<file path="config.mk">
export PLATFORM = asap7
export DESIGN_NAME = mpu_port_arbiter
export DESIGN_NICKNAME = d
export VERILOG_FILES = /design/src/rtl/mpu_port_arbiter.sv
export SDC_FILE = /design/constraint.sdc
export NUM_CORES = 1
export LEC_CHECK = 0
export BUFFER_PORTS_ARGS = -buffer_cell BUFx2_ASAP7_75t_R
export CAP_MARGIN = 20
export CORE_AREA = 0.8 0.8 28.6 20.5
export CORNER = TC
export DETAILED_ROUTE_END_ITERATION = 8
export DIE_AREA = 0 0 29.4 21.3
export MAX_ROUTING_LAYER = M5
export SLEW_MARGIN = 20
export SYNTH_ARGS = -nofsm -noshare
export SYNTH_HDL_FRONTEND = slang
export SYNTH_SLANG_ARGS = --single-unit
export TNS_END_PERCENT = 50
</file>
<file path="constraint.sdc">
# times in ps, capacitances in fF
create_clock -name clk -period 360 [get_ports clk]
set_input_delay 18 -clock clk [delete_from_list [all_inputs] [get_ports clk]]
set_output_delay 18 -clock clk [all_outputs]
set_load 2 [all_outputs]
</file>
<file path="src/rtl/mpu_port_arbiter.sv">
// Round-robin front-end serialising per-core MPU requests onto one downstream
// command interface, with a per-transaction watchdog and timeout statistic.
package mpu_pkg;
  typedef enum logic [1:0] {
    MPU_NO_ERROR       = 2'd0,
    MPU_ACCESS_GRANTED = 2'd1,
    MPU_ACCESS_DENIED  = 2'd2,
    MPU_INVALID        = 2'd3
  } mpu_error_t;

  typedef enum logic [1:0] {
    RESP_OK      = 2'b00,
    RESP_DENIED  = 2'b01,
    RESP_TIMEOUT = 2'b10
  } resp_err_t;
endpackage

module mpu_port_arbiter
  import mpu_pkg::*;
#(
  parameter int NUM_PORTS      = 4,
  parameter int ADDR_WIDTH     = 32,
  parameter int DATA_WIDTH     = 32,
  parameter int CORE_ID_WIDTH  = 2,
  parameter int TIMEOUT_CYCLES = 64
) (
  input  logic                             clk,
  input  logic                             rst,
  input  logic [NUM_PORTS-1:0]             req_valid,
  output logic [NUM_PORTS-1:0]             req_ready,
  input  logic [NUM_PORTS-1:0]             req_cfg,
  input  logic [NUM_PORTS-1:0]             req_we,
  input  logic [NUM_PORTS-1:0]             req_free_reserve,
  input  logic [NUM_PORTS*ADDR_WIDTH-1:0]  req_addr,
  input  logic [NUM_PORTS*DATA_WIDTH-1:0]  req_wdata,
  output logic [NUM_PORTS-1:0]             resp_valid,
  output logic [DATA_WIDTH-1:0]            resp_rdata,
  output logic [1:0]                       resp_err,
  output logic                             m_cs,
  output logic                             m_cfg,
  output logic                             m_we,
  output logic                             m_free_reserve,
  output logic [CORE_ID_WIDTH-1:0]         m_core_id,
  output logic [ADDR_WIDTH-1:0]            m_addr,
  output logic [DATA_WIDTH-1:0]            m_wdata,
  input  logic                             m_rdy,
  input  logic                             m_bsy,
  input  logic [DATA_WIDTH-1:0]            m_rdata,
  input  mpu_error_t                       m_error,
  output logic [15:0]                      timeout_count
);

  localparam int WD_W = $clog2(TIMEOUT_CYCLES);

  typedef enum logic [1:0] {IDLE, ISSUE, WAIT, RESP} state_t;

  state_t                   state;
  logic [CORE_ID_WIDTH-1:0] rr_ptr;
  logic [CORE_ID_WIDTH-1:0] next_ptr;
  logic [CORE_ID_WIDTH-1:0] pick_base;
  logic [CORE_ID_WIDTH-1:0] scan_idx;
  logic [CORE_ID_WIDTH-1:0] pick_idx;
  logic                     pick_found;
  logic                     grant_en;
  logic [WD_W-1:0]          watchdog;

  // m_core_id doubles as the current winner; NUM_PORTS is a power of two so
  // the increment wraps on its own.
  // NOTE: every always_comb output gets a default before any branch, so no latch.
  always_comb begin
    next_ptr   = m_core_id + 1'b1;
    pick_base  = (state == RESP) ? next_ptr : rr_ptr;
    pick_found = 1'b0;
    pick_idx   = '0;
    scan_idx   = '0;
    // Scan from the farthest offset down so the closest requester wins.
    for (int k = NUM_PORTS - 1; k >= 0; k--) begin
      scan_idx = pick_base + CORE_ID_WIDTH'(k);
      if (req_valid[scan_idx]) begin
        pick_found = 1'b1;
        pick_idx   = scan_idx;
      end
    end
    grant_en = pick_found && !m_bsy;
  end

  // NOTE: sequential state uses non-blocking assignments only.
  always_ff @(posedge clk or posedge rst) begin
    if (rst) begin
      state          <= IDLE;
      rr_ptr         <= '0;
      watchdog       <= '0;
      req_ready      <= '0;
      resp_valid     <= '0;
      resp_rdata     <= '0;
      resp_err       <= RESP_OK;
      m_cs           <= 1'b0;
      m_cfg          <= 1'b0;
      m_we           <= 1'b0;
      m_free_reserve <= 1'b0;
      m_core_id      <= '0;
      m_addr         <= '0;
      m_wdata        <= '0;
      timeout_count  <= '0;
    end else begin
      req_ready  <= '0;
      resp_valid <= '0;
      m_cs       <= 1'b0;
      case (state)
        // RESP arbitrates too, so back-to-back transactions lose no cycle.
        IDLE, RESP: begin
          if (state == RESP) rr_ptr <= next_ptr;
          if (grant_en) begin
            m_core_id      <= pick_idx;
            m_cfg          <= req_cfg[pick_idx];
            m_we           <= req_we[pick_idx];
            m_free_reserve <= req_free_reserve[pick_idx];
            m_addr         <= req_addr[int'(pick_idx)*ADDR_WIDTH +: ADDR_WIDTH];
            m_wdata        <= req_wdata[int'(pick_idx)*DATA_WIDTH +: DATA_WIDTH];
            req_ready      <= NUM_PORTS'(1) << pick_idx;
            state          <= ISSUE;
          end else begin
            state <= IDLE;
          end
        end
        ISSUE: begin
          m_cs     <= 1'b1;
          watchdog <= '0;
          state    <= WAIT;
        end
        WAIT: begin
          // Completion takes priority over a watchdog expiring in the same cycle.
          if (m_rdy) begin
            resp_rdata <= m_rdata;
            case (m_error)
              MPU_NO_ERROR, MPU_ACCESS_GRANTED: resp_err <= RESP_OK;
              default:                          resp_err <= RESP_DENIED;
            endcase
            resp_valid <= NUM_PORTS'(1) << m_core_id;
            state      <= RESP;
          end else if (watchdog == WD_W'(TIMEOUT_CYCLES - 1)) begin
            resp_rdata <= '0;
            resp_err   <= RESP_TIMEOUT;
            resp_valid <= NUM_PORTS'(1) << m_core_id;
            if (timeout_count != 16'hFFFF) timeout_count <= timeout_count + 16'd1;
            state      <= RESP;
          end else begin
            watchdog <= watchdog + 1'b1;
          end
        end
        default: state <= IDLE;
      endcase
    end
  end

endmodule

</file>
==> summary.md, run 1 <==
| Metric | Value |
|---|---|
| Outcome | `complete, but fails checks` |
| Failing checks | `setup timing` |
| DP Cell Count | `between 1500 and 2000` |
| M4 WL | `679 µm` |
| Final worst path period share | `1.01` |
| Share of cells above drive strength 1 | `0.651` |
| Die footprint | `~630 µm²` |
| Total number of vias | `14479` |
| Fmax | `2.76 GHz` |
| Power density over cell area | `15700 nW/µm²` |
| Gpl congestion | `between 0.6 and 0.7` |
| Antenna cells | `0` |
| Residual DRC | `0` |
| Worst Setup EP | `m_wdata[19]` |
| Fin. max-slew vios | `0` |
| Worst vdd ir | `about 8000 µV` |
| Max Cap Violations | `0` |
| Arrival @ worst endpoint | `~440 ps` |
| Commonest non-fill, non-tap cell in the layout | `BUFx2` |
| Final setup fails | `3` |
| Clock buffer count from CTS | `17` |
| Worst-path clk slew | `14 ps` |
| Netlist Area Pre-Place | `approximately 130 µm²` |
| Die X-Extent | `approximately 29 µm` |
| Post-DR vias/cell | `roughly 7` |
| Unrepaired setup endpoints after global routing | `true` |
| Std-Cell Rows | `roughly 70` |
| Commonest cells after routing, fill and taps aside | `BUFx2, INVx1, DFFASRHQNx1, TIEHIx1, OA31x2` |
| CP Max Fanout | `33` |
| Starting Density | `0.248` |
| Post-synthesis cell count | `roughly 900` |
| FF-to-FF End | `m_wdata[19]` |
| M3 WL post-DR | `2440 µm` |
| Hold WS | `about 6.5 ps` |
| Cell taking the most area after synthesis | `DFFASRHQNx1` |
| Slew @ Worst Pin | `a little over 200 ps` |
| Hold Fails Final Rpt | `0` |
| CP Launch Type | `register` |
| ANT nets after route | `0` |
| Place WS | `-13.6 ps` |
| CP endpoint kind | `register` |
| Worst r2r path cells | `8` |
| Die Y | `approximately 21 µm` |
| First DRT Iteration DRCs | `290` |
| Worst hold path class | `in2reg` |
| Clk sinks | `between 100 and 150` |
| Syn Area/Cell | `between 0.15 and 0.2 µm²` |
| WS Path Type | `reg2reg` |
| Leakage Power | `~170 nW` |
| Yosys top cell area share | `0.392` |
| Drt wl/cell | `2.49 µm` |
| Non-Filler Instances | `around 2100` |
| Register area share after synthesis | `0.392` |
| Core box area | `around 540 µm²` |
| CTS tree | `built` |
| Clock root buffer | `BUFx8` |
| Final wirelength | `around 5300 µm` |
| R2r startpoint | `state[0]` |
| Input/output buffers | `between 400 and 500` |
| GRT Util Overall | `0.122` |
| I/O pins | `roughly 440` |
| Final Worst Setup Slack | `-2.45 ps` |
| Initial DRT Pass Iterations | `4` |
| Register bit count reported by yosys | `approximately 140` |
| Remaining global-route overflow | `0` |
| Number of fillers in the final layout | `approximately 2400` |
| YS warnings | `1` |
| FF-to-FF setup slack | `-2 ps` |
| Area grow syn2layout | `66.3%` |
| Later-pin clock latency in the skew report | `roughly 84 ps` |
| Clk buf depth | `2` |
| Final Critical Period | `362 ps` |
| Global-route wire length before repair | `between 7000 and 8000 µm` |
| Dpl hpwl | `3380 µm` |
| Wl on M2 | `between 1500 and 2000 µm` |
| Total negative slack | `-4.57 ps` |
| Net count, final | `2237` |
| Largest net degree at the start of global routing | `67` |
| Synth cell types | `35` |
| CP required | `434 ps` |
| Total Power | `3.49 mW` |
| CP Launch Point | `state[0]` |
| H-Tree Depth | `4` |
| Clk_skew | `8.93 ps` |
| Max-slew headroom | `0.372` |
| Synth area leaders | `DFFASRHQNx1, OA31x2, OA21x2` |
| Vias in the first global route | `approximately 13000` |
==> kinds of logic (layout without fill, tap and decap cells) <==
logic type | Yosys count | in the layout | share of synthesized area
compound gates | 342 | 342 | 0.376
buf+inv | 242 | 1160 | 0.109
simple gates | 150 | 150 | 0.108
flops | 138 | 138 | 0.392
xor+xnor | 12 | 12 | 0.0146
other cells | 1 | 138 | 0.000327
==> cell type report <==
| type | count | area, µm² | share of cell area |
|---|---|---|---|
| flip-flops and latches | 138 | 52.3 | 0.236 |
| clock buffers | 18 | 5.48 | 0.0247 |
| clock inverters | 14 | 2.76 | 0.0124 |
| repair buffers | 983 | 77.1 | 0.347 |
| inverters | 145 | 6.44 | 0.0290 |
| tie cells | 138 | 6.04 | 0.0272 |
| well taps | 181 | 5.28 | 0.0238 |
| multi-input cells | 504 | 66.7 | 0.300 |
==> where the power goes <==
part	internal [mW]	leakage, nW	switching (mW)	total (mW)
logic	1.09	134	1.00	2.09
registers	0.711	24.3	0.0825	0.794
clock network	0.349	10.6	0.252	0.600
==> what timing repair did <==
action,in CTS,in global routing
endpoints found under the setup margin,31,60
setup buffers,3,17
cloned,1,7
hold buffers,327,142
pin swaps,1,20
gates resized for setup,1,14
hold endpoints to repair,167,67
==> registers in the layout, summed over array words and instances (netlist names) <==
register	count
m_addr	32
m_wdata	32
resp_rdata	32
timeout_count	16
watchdog	6
req_ready	4
resp_valid	4
m_core_id	2
resp_err	2
rr_ptr	2
state	2
m_cfg	1
m_cs	1
m_free_reserve	1
m_we	1
==> critical path: stages (launching register included) <==
cell and delay [ps]:
DFFASRHQNx1 82, OR2x2 38, AND3x2 26, OR3x1 31, OA211x2 40, BUFx6f 23, AO221x1 45, BUFx2 20
OA22x2 25
==> Yosys cell counts (all sizes together) <==
cell type,n
AND2,8
AND3,11
AND4,67
AO21,7
AO221,48
AO32,52
AOI21,5
AOI211,1
BUF,97
DFFASRHQN,138
INV,145
NAND2,24
NOR2,8
NOR3,2
OA21,76
OA211,3
OA22,49
OA31,86
OAI21,15
OR2,5
OR3,17
OR4,6
OR5,2
TIEHI,1
XNOR2,10
XOR2,2
==> metal layers <==
metal,part of all wire,track usage
M2,0.36,0.200
M3,0.46,0.180
M4,0.13,0.0462
M5,0.052,0.0351
M6,0,-
M7,0,-
==> metrics by stage <==
stage                     cell area [µm²]   util
after floorplan                       140      -
after global placement                175  0.325
after detailed placement              175  0.325
after CTS                             208  0.386
after global routing                  222  0.412
final                                 222  0.412
==> worst min path at each step <==
stage | startpoint | end | slack [ps] | cells after the start
detailed placement | m_rdata[0] | resp_rdata[0] | 46 | 2
finish | req_addr[30] | m_addr[30] | 7 | 4
floorplan | m_rdata[10] | resp_rdata[10] | 29 | 1
CTS | req_addr[113] | m_addr[17] | -14 | 3
global placement | m_rdata[2] | resp_rdata[2] | 46 | 2
global route | req_addr[30] | m_addr[30] | 0.6 | 4
No activity file was read; power rests on OpenSTA's default activity.
==> run 2: changes to the inputs <==
RECOVER_POWER = 25   (was not set)
==> summary.md, run 2 (synthesized netlist as in run 1, its figures left out) <==
| Metric | Value |
|---|---|
| Die Y | `21.3 µm (unchanged)` |
| Arrival @ worst endpoint | `436 ps (about the same)` |
| H-Tree Depth | `4 (unchanged)` |
| First DRT Iteration DRCs | `290 (unchanged)` |
| Starting Density | `0.248 (unchanged)` |
| CP Launch Type | `register` |
| Total number of vias | `14478 (-0.0069%)` |
| Top Registers | `m_addr x32, m_wdata x32, resp_rdata x32` |
| Share of cells above drive strength 1 | `0.651 (unchanged)` |
| Max-slew headroom | `0.374 (+0.00231)` |
| Total negative slack | `-4.57 ps (-0.000890 ps)` |
| Die X-Extent | `29.4 µm (unchanged)` |
| Input/output buffers | `436 (unchanged)` |
| Net count, final | `2237 (unchanged)` |
| Worst vdd ir | `7910 µV (about the same)` |
| Clk sinks | `138 (unchanged)` |
| Outcome | `complete, but fails checks` |
| Cell area after layout | `222 µm² (about the same)` |
| ANT nets after route | `0 (unchanged)` |
| I/O pins | `438 (unchanged)` |
| Largest net degree at the start of global routing | `67 (unchanged)` |
| Commonest non-fill, non-tap cell in the layout | `BUFx2` |
| Unrepaired setup endpoints after global routing | `true` |
| Power density over cell area | `15700 nW/µm² (about the same)` |
| GRT Util Overall | `0.122 (unchanged)` |
| CP required | `434 ps (about the same)` |
| Final setup fails | `3 (unchanged)` |
| WS Path Type | `reg2reg` |
| Initial DRT Pass Iterations | `4 (unchanged)` |
| Final wirelength | `5280 µm (unchanged)` |
| CP endpoint kind | `register` |
| Std-Cell Rows | `72 (unchanged)` |
| Fmax | `2.76 GHz (unchanged)` |
| Die footprint | `626 µm² (unchanged)` |
| Max Cap Violations | `0 (unchanged)` |
| CP Max Fanout | `33 (unchanged)` |
| Vias in the first global route | `13252 (unchanged)` |
| Antenna cells | `0 (unchanged)` |
| Commonest cells after routing, fill and taps aside | `BUFx2, INVx1, DFFASRHQNx1, TIEHIx1, OA31x2` |
| Remaining global-route overflow | `0 (unchanged)` |
| CTS tree | `built` |
| Clk_skew | `8.93 ps (+0.0000500 ps)` |
| Clock buffer count from CTS | `17 (unchanged)` |
| Final Worst Setup Slack | `-2.45 ps (-0.000270 ps)` |
| Post-DR vias/cell | `6.83 (about the same)` |
| Global-route wire length before repair | `7220 µm (unchanged)` |
| Gpl congestion | `0.614 (unchanged)` |
| Fin. max-slew vios | `0 (unchanged)` |
| Final core occ | `0.412 (about the same)` |
| Core box area | `540 µm² (unchanged)` |
| Final Critical Period | `362 ps (+0.000270 ps)` |
| Leakage Power | `169 nW (about the same)` |
| Dpl hpwl | `3380 µm (unchanged)` |
| Placed Instance Area | `175 µm² (unchanged)` |
| Final worst path period share | `1.01 (about the same)` |
| Failing checks | `setup timing` |
| Residual DRC | `0 (unchanged)` |
| Hold Fails Final Rpt | `0 (unchanged)` |
| Drt wl/cell | `2.49 µm (unchanged)` |
| Worst-path clk slew | `14 ps (about the same)` |
| Area grow syn2layout | `66.2% (about the same)` |
| Slew @ Worst Pin | `200 ps (-0.737 ps)` |
| Clk buf depth | `2 (unchanged)` |
| Worst hold path class | `in2reg` |
| Later-pin clock latency in the skew report | `84 ps (about the same)` |
| Clock root buffer | `BUFx8` |
run 2: changes by cell type in the layout (fill, tap and decap cells not counted):
cell	before	now
BUFx2	904	906
BUFx3	36	34
run 2: path summary, 6_finish.rpt:
kind / start / to / slack (ps) / cells past startpoint
min in group asynchronous: rst / m_addr[24] / 7 / 4
worst max-delay path: state[0] / m_wdata[19] / -2 / 8
worst max register to register: state[0] / m_wdata[19] / -2 / 8
worst min register to register: resp_err[1] / resp_err[1] / 57 / 1
worst min-delay path: req_addr[30] / m_addr[30] / 7 / 4
max in group asynchronous: rst / resp_rdata[0] / 226 / 5
run 2: what timing repair did:
item,CTS,global route
cloned,1,7
hold endpoints to repair,167,67
endpoints found under the setup margin,31,60
setup buffers,3,17
resized for setup,1,14
hold buffers,327,142
pin swaps,1,20
run 2: layout make-up:
cell class                      count  area (µm²)
Fill cell                        2448         318
Clock inverter                     14        2.76
Tie cell                          138        6.04
Multi-Input combinational cell    504        66.7
Inverter                          145        6.44
Clock buffer                       18        5.48
Timing Repair Buffer              983        77.0
Sequential cell                   138        52.3
Tap cell                          181        5.28
run 2: metrics by stage:
step	hold slack (ps)	cells	worst slack [ps]	total power, mW
4_1_cts	-14.4	1956	1.90	3.35
3_5_place_dp	46.0	1593	-13.6	2.60
3_3_place_gp	45.6	1593	-6.15	2.58
5_1_grt	0.632	2121	-5.72	3.62
6_report	6.51	2121	-2.45	3.49
2_1_floorplan	28.9	1022	21.6	2.13
run 2: routing by layer:
| metal | vias up | global-route usage | wire length [µm] |
|---|---|---|---|
| M7 | - | - | 0 |
| M6 | 0 | - | 0 |
| M5 | 0 | 0.0351 | 274 |
| M4 | 284 | 0.0462 | 679 |
| M3 | 1347 | 0.180 | 2440 |
| M2 | 7619 | 0.200 | 1880 |
| M1 | 5228 | - | - |
run 2: where the power goes:
part / switching [mW] / total [mW] / internal (mW)
Combinational: 1.00 / 2.09 / 1.09
Sequential: 0.0825 / 0.794 / 0.711
Clock: 0.252 / 0.600 / 0.349
run 2: worst max-delay path, stage by stage, from the launching register on:
cell and delay, ps:
DFFASRHQNx1 82, OR2x2 38, AND3x2 26, OR3x1 31
OA211x2 40, BUFx6f 23, AO221x1 45, BUFx2 20
OA22x2 25
==> run 3: changes to the inputs <==
REMOVE_ABC_BUFFERS = 1   (was not set)
==> summary.md, run 3 (synthesized netlist as in run 1, its figures left out) <==
| Metric | Value |
|---|---|
| Outcome | `complete, but fails checks` |
| Failing checks | `slew limit, setup timing` |
| Largest net degree at the start of global routing | `42 (-37%)` |
| Crit-path cells | `OR2x2, OA21x2, BUFx6f, OAI21x1, AO21x2, BUFx10, AO32x1, OA31x2` |
| Max-slew headroom | `-0.196 (-0.570)` |
| Placed Instance Area | `177 µm² (+0.65%)` |
| Worst hold path class | `in2reg` |
| Drt wl/cell | `2.51 µm (+0.73%)` |
| Final setup fails | `2 (-1)` |
| Core box area | `540 µm² (unchanged)` |
| CP Max Fanout | `30 (-9.1%)` |
| FF-to-FF End | `m_wdata[22]` |
| Vias in the first global route | `13094 (-1.2%)` |
| Clk sinks | `138 (unchanged)` |
| Net count, final | `2157 (-3.6%)` |
| Hold WS | `3.74 ps (-2.77 ps)` |
| Worst vdd ir | `4660 µV (-41%)` |
| Total Power | `3.44 mW (-1.4%)` |
| Crit-path max cell delay | `81 ps (about the same)` |
| Commonest non-fill, non-tap cell in the layout | `BUFx2` |
| Fin. max-slew vios | `36 (+36)` |
| CP Launch Type | `register` |
| Remaining global-route overflow | `0 (unchanged)` |
| Area grow syn2layout | `61.2%` |
| Dpl hpwl | `3420 µm (+1.4%)` |
| Std-Cell Rows | `72 (unchanged)` |
| Highest routed layer | `M5` |
| Die X-Extent | `29.4 µm (unchanged)` |
| Slew @ Worst Pin | `383 ps (+182 ps)` |
| Worst-path clk slew | `15 ps (about the same)` |
| Unrepaired setup endpoints after global routing | `true` |
| Clock buffer count from CTS | `17 (unchanged)` |
| Final Worst Setup Slack | `-3.96 ps (-1.51 ps)` |
| Gpl congestion | `0.609 (-0.83%)` |
| Total negative slack | `-5.74 ps (-1.17 ps)` |
| Clk_skew | `7.14 ps (-1.79 ps)` |
| Worst Setup EP | `m_wdata[22]` |
| CP endpoint kind | `register` |
| Total number of vias | `13982 (-3.4%)` |
| Clock root buffer | `BUFx8` |
| Max Cap Violations | `0 (unchanged)` |
| I/O pins | `438 (unchanged)` |
| WS Path Type | `reg2reg` |
| Commonest cells after routing, fill and taps aside | `BUFx2, INVx1, DFFASRHQNx1, TIEHIx1, OA31x2` |
| M3 WL post-DR | `2280 µm (-6.8%)` |
| ANT nets after route | `0 (unchanged)` |
| Global-route wire length before repair | `7250 µm (+0.46%)` |
| Residual DRC | `0 (unchanged)` |
| Cell area after layout | `215 µm² (-3.0%)` |
| CP Launch Point | `state[0]` |
| Antenna cells | `0 (unchanged)` |
| FF-to-FF setup slack | `-4 ps (-2 ps)` |
| GRT Util Overall | `0.122 (+0.000200)` |
| Final worst path period share | `1.01 (+0.00420)` |
| Input/output buffers | `436 (unchanged)` |
| M4 WL | `727 µm (+7.1%)` |
| Non-Filler Instances | `2041 (-3.8%)` |
| Reg area | `52.3 µm² (unchanged)` |
| CP required | `419 ps (-15 ps)` |
| Leakage Power | `163 nW (-3.7%)` |
| First DRT Iteration DRCs | `330 (+14%)` |
| Arrival @ worst endpoint | `423 ps (-13 ps)` |
| DP Cell Count | `1598 (+0.31%)` |
| Fmax | `2.75 GHz (-0.42%)` |
| H-Tree Depth | `4 (unchanged)` |
| CP max-delay cell | `DFFASRHQNx1` |
| Worst r2r path cells | `8 (unchanged)` |
| Initial DRT Pass Iterations | `4 (unchanged)` |
| Die Y | `21.3 µm (unchanged)` |
| Clk buf depth | `2 (unchanged)` |
| Power density over cell area | `16000 nW/µm² (+1.7%)` |
| Wl on M2 | `1850 µm (-1.9%)` |
| Final wirelength | `5120 µm (-3.1%)` |
| Multi-input logic area | `66.7 µm² (about the same)` |
| Final Critical Period | `364 ps (+1.51 ps)` |
| Share of cells above drive strength 1 | `0.634 (-0.0166)` |
| Number of fillers in the final layout | `2458 (+0.41%)` |
| Hold Fails Final Rpt | `0 (unchanged)` |
| Post-DR vias/cell | `6.85 (+0.36%)` |
| Starting Density | `0.248 (unchanged)` |
| Top Registers | `m_addr x32, m_wdata x32, resp_rdata x32` |
| Die footprint | `626 µm² (unchanged)` |
| CP Buf/Inv Count | `2 (unchanged)` |
| R2r startpoint | `state[0]` |
| Family with the most delay on the worst path | `compound AO/OA/AOI/OAI gates` |
| Later-pin clock latency in the skew report | `82 ps (-2 ps)` |
| CTS tree | `built` |
| Stages on the worst setup path | `8 (unchanged)` |
-- run 3: final cells by class --
| cell class | count | area share |
|---|---|---|
| clock inverters | 12 | 0.00792 |
| flip-flops and latches | 138 | 0.243 |
| repair buffers | 903 | 0.330 |
| multi-input cells | 504 | 0.310 |
| clock buffers | 20 | 0.0269 |
| well taps | 181 | 0.0245 |
| inverters | 145 | 0.0297 |
| tie cells | 138 | 0.0280 |
-- run 3: worst register-to-register path, stage delays in order (launching register included) --
cell and delay [ps]:
DFFASRHQNx1 81, OR2x2 38, OA21x2 38, BUFx6f 25
OAI21x1 9, AO21x2 34, BUFx10 30, AO32x1 59
OA31x2 29
-- run 3: how the worst min path moves through the flow --
| stage | cells past startpoint | start | to |
|---|---|---|---|
| floorplan | 1 | m_rdy | resp_err[0] |
| global placement | 2 | rst | resp_rdata[24] |
| detailed placement | 2 | rst | resp_rdata[24] |
| CTS | 4 | req_wdata[34] | m_wdata[2] |
| global route | 4 | req_addr[83] | m_addr[19] |
| finish | 4 | req_addr[83] | m_addr[19] |
-- run 3: report_power, final --
part           switching (mW)  internal, mW  total [mW]
Sequential             0.0846         0.712       0.796
Clock                   0.246         0.361       0.607
Combinational           0.977          1.06        2.04
Total                    1.31          2.13        3.44
-- run 3: repair_timing --
action,in CTS,in global routing
hold buffers,327,71
gates resized for setup,0,14
endpoints found under the hold margin,147,63
setup buffers,0,9
setup endpoints to repair,0,59
-- run 3: through the flow --
stage / util / setup slack (ps)
5_1_grt: 0.399 / -7.25
3_3_place_gp: 0.327 / 15.3
3_5_place_dp: 0.327 / 13.0
4_1_cts: 0.385 / 4.46
6_report: 0.399 / -3.96
2_1_floorplan: - / -265
-- run 3: metal layers --
metal | global-route usage | vias up
M7 | - | -
M6 | - | 0
M5 | 0.0306 | 0
M4 | 0.0538 | 261
M3 | 0.177 | 1193
M2 | 0.201 | 7459
M1 | - | 5069
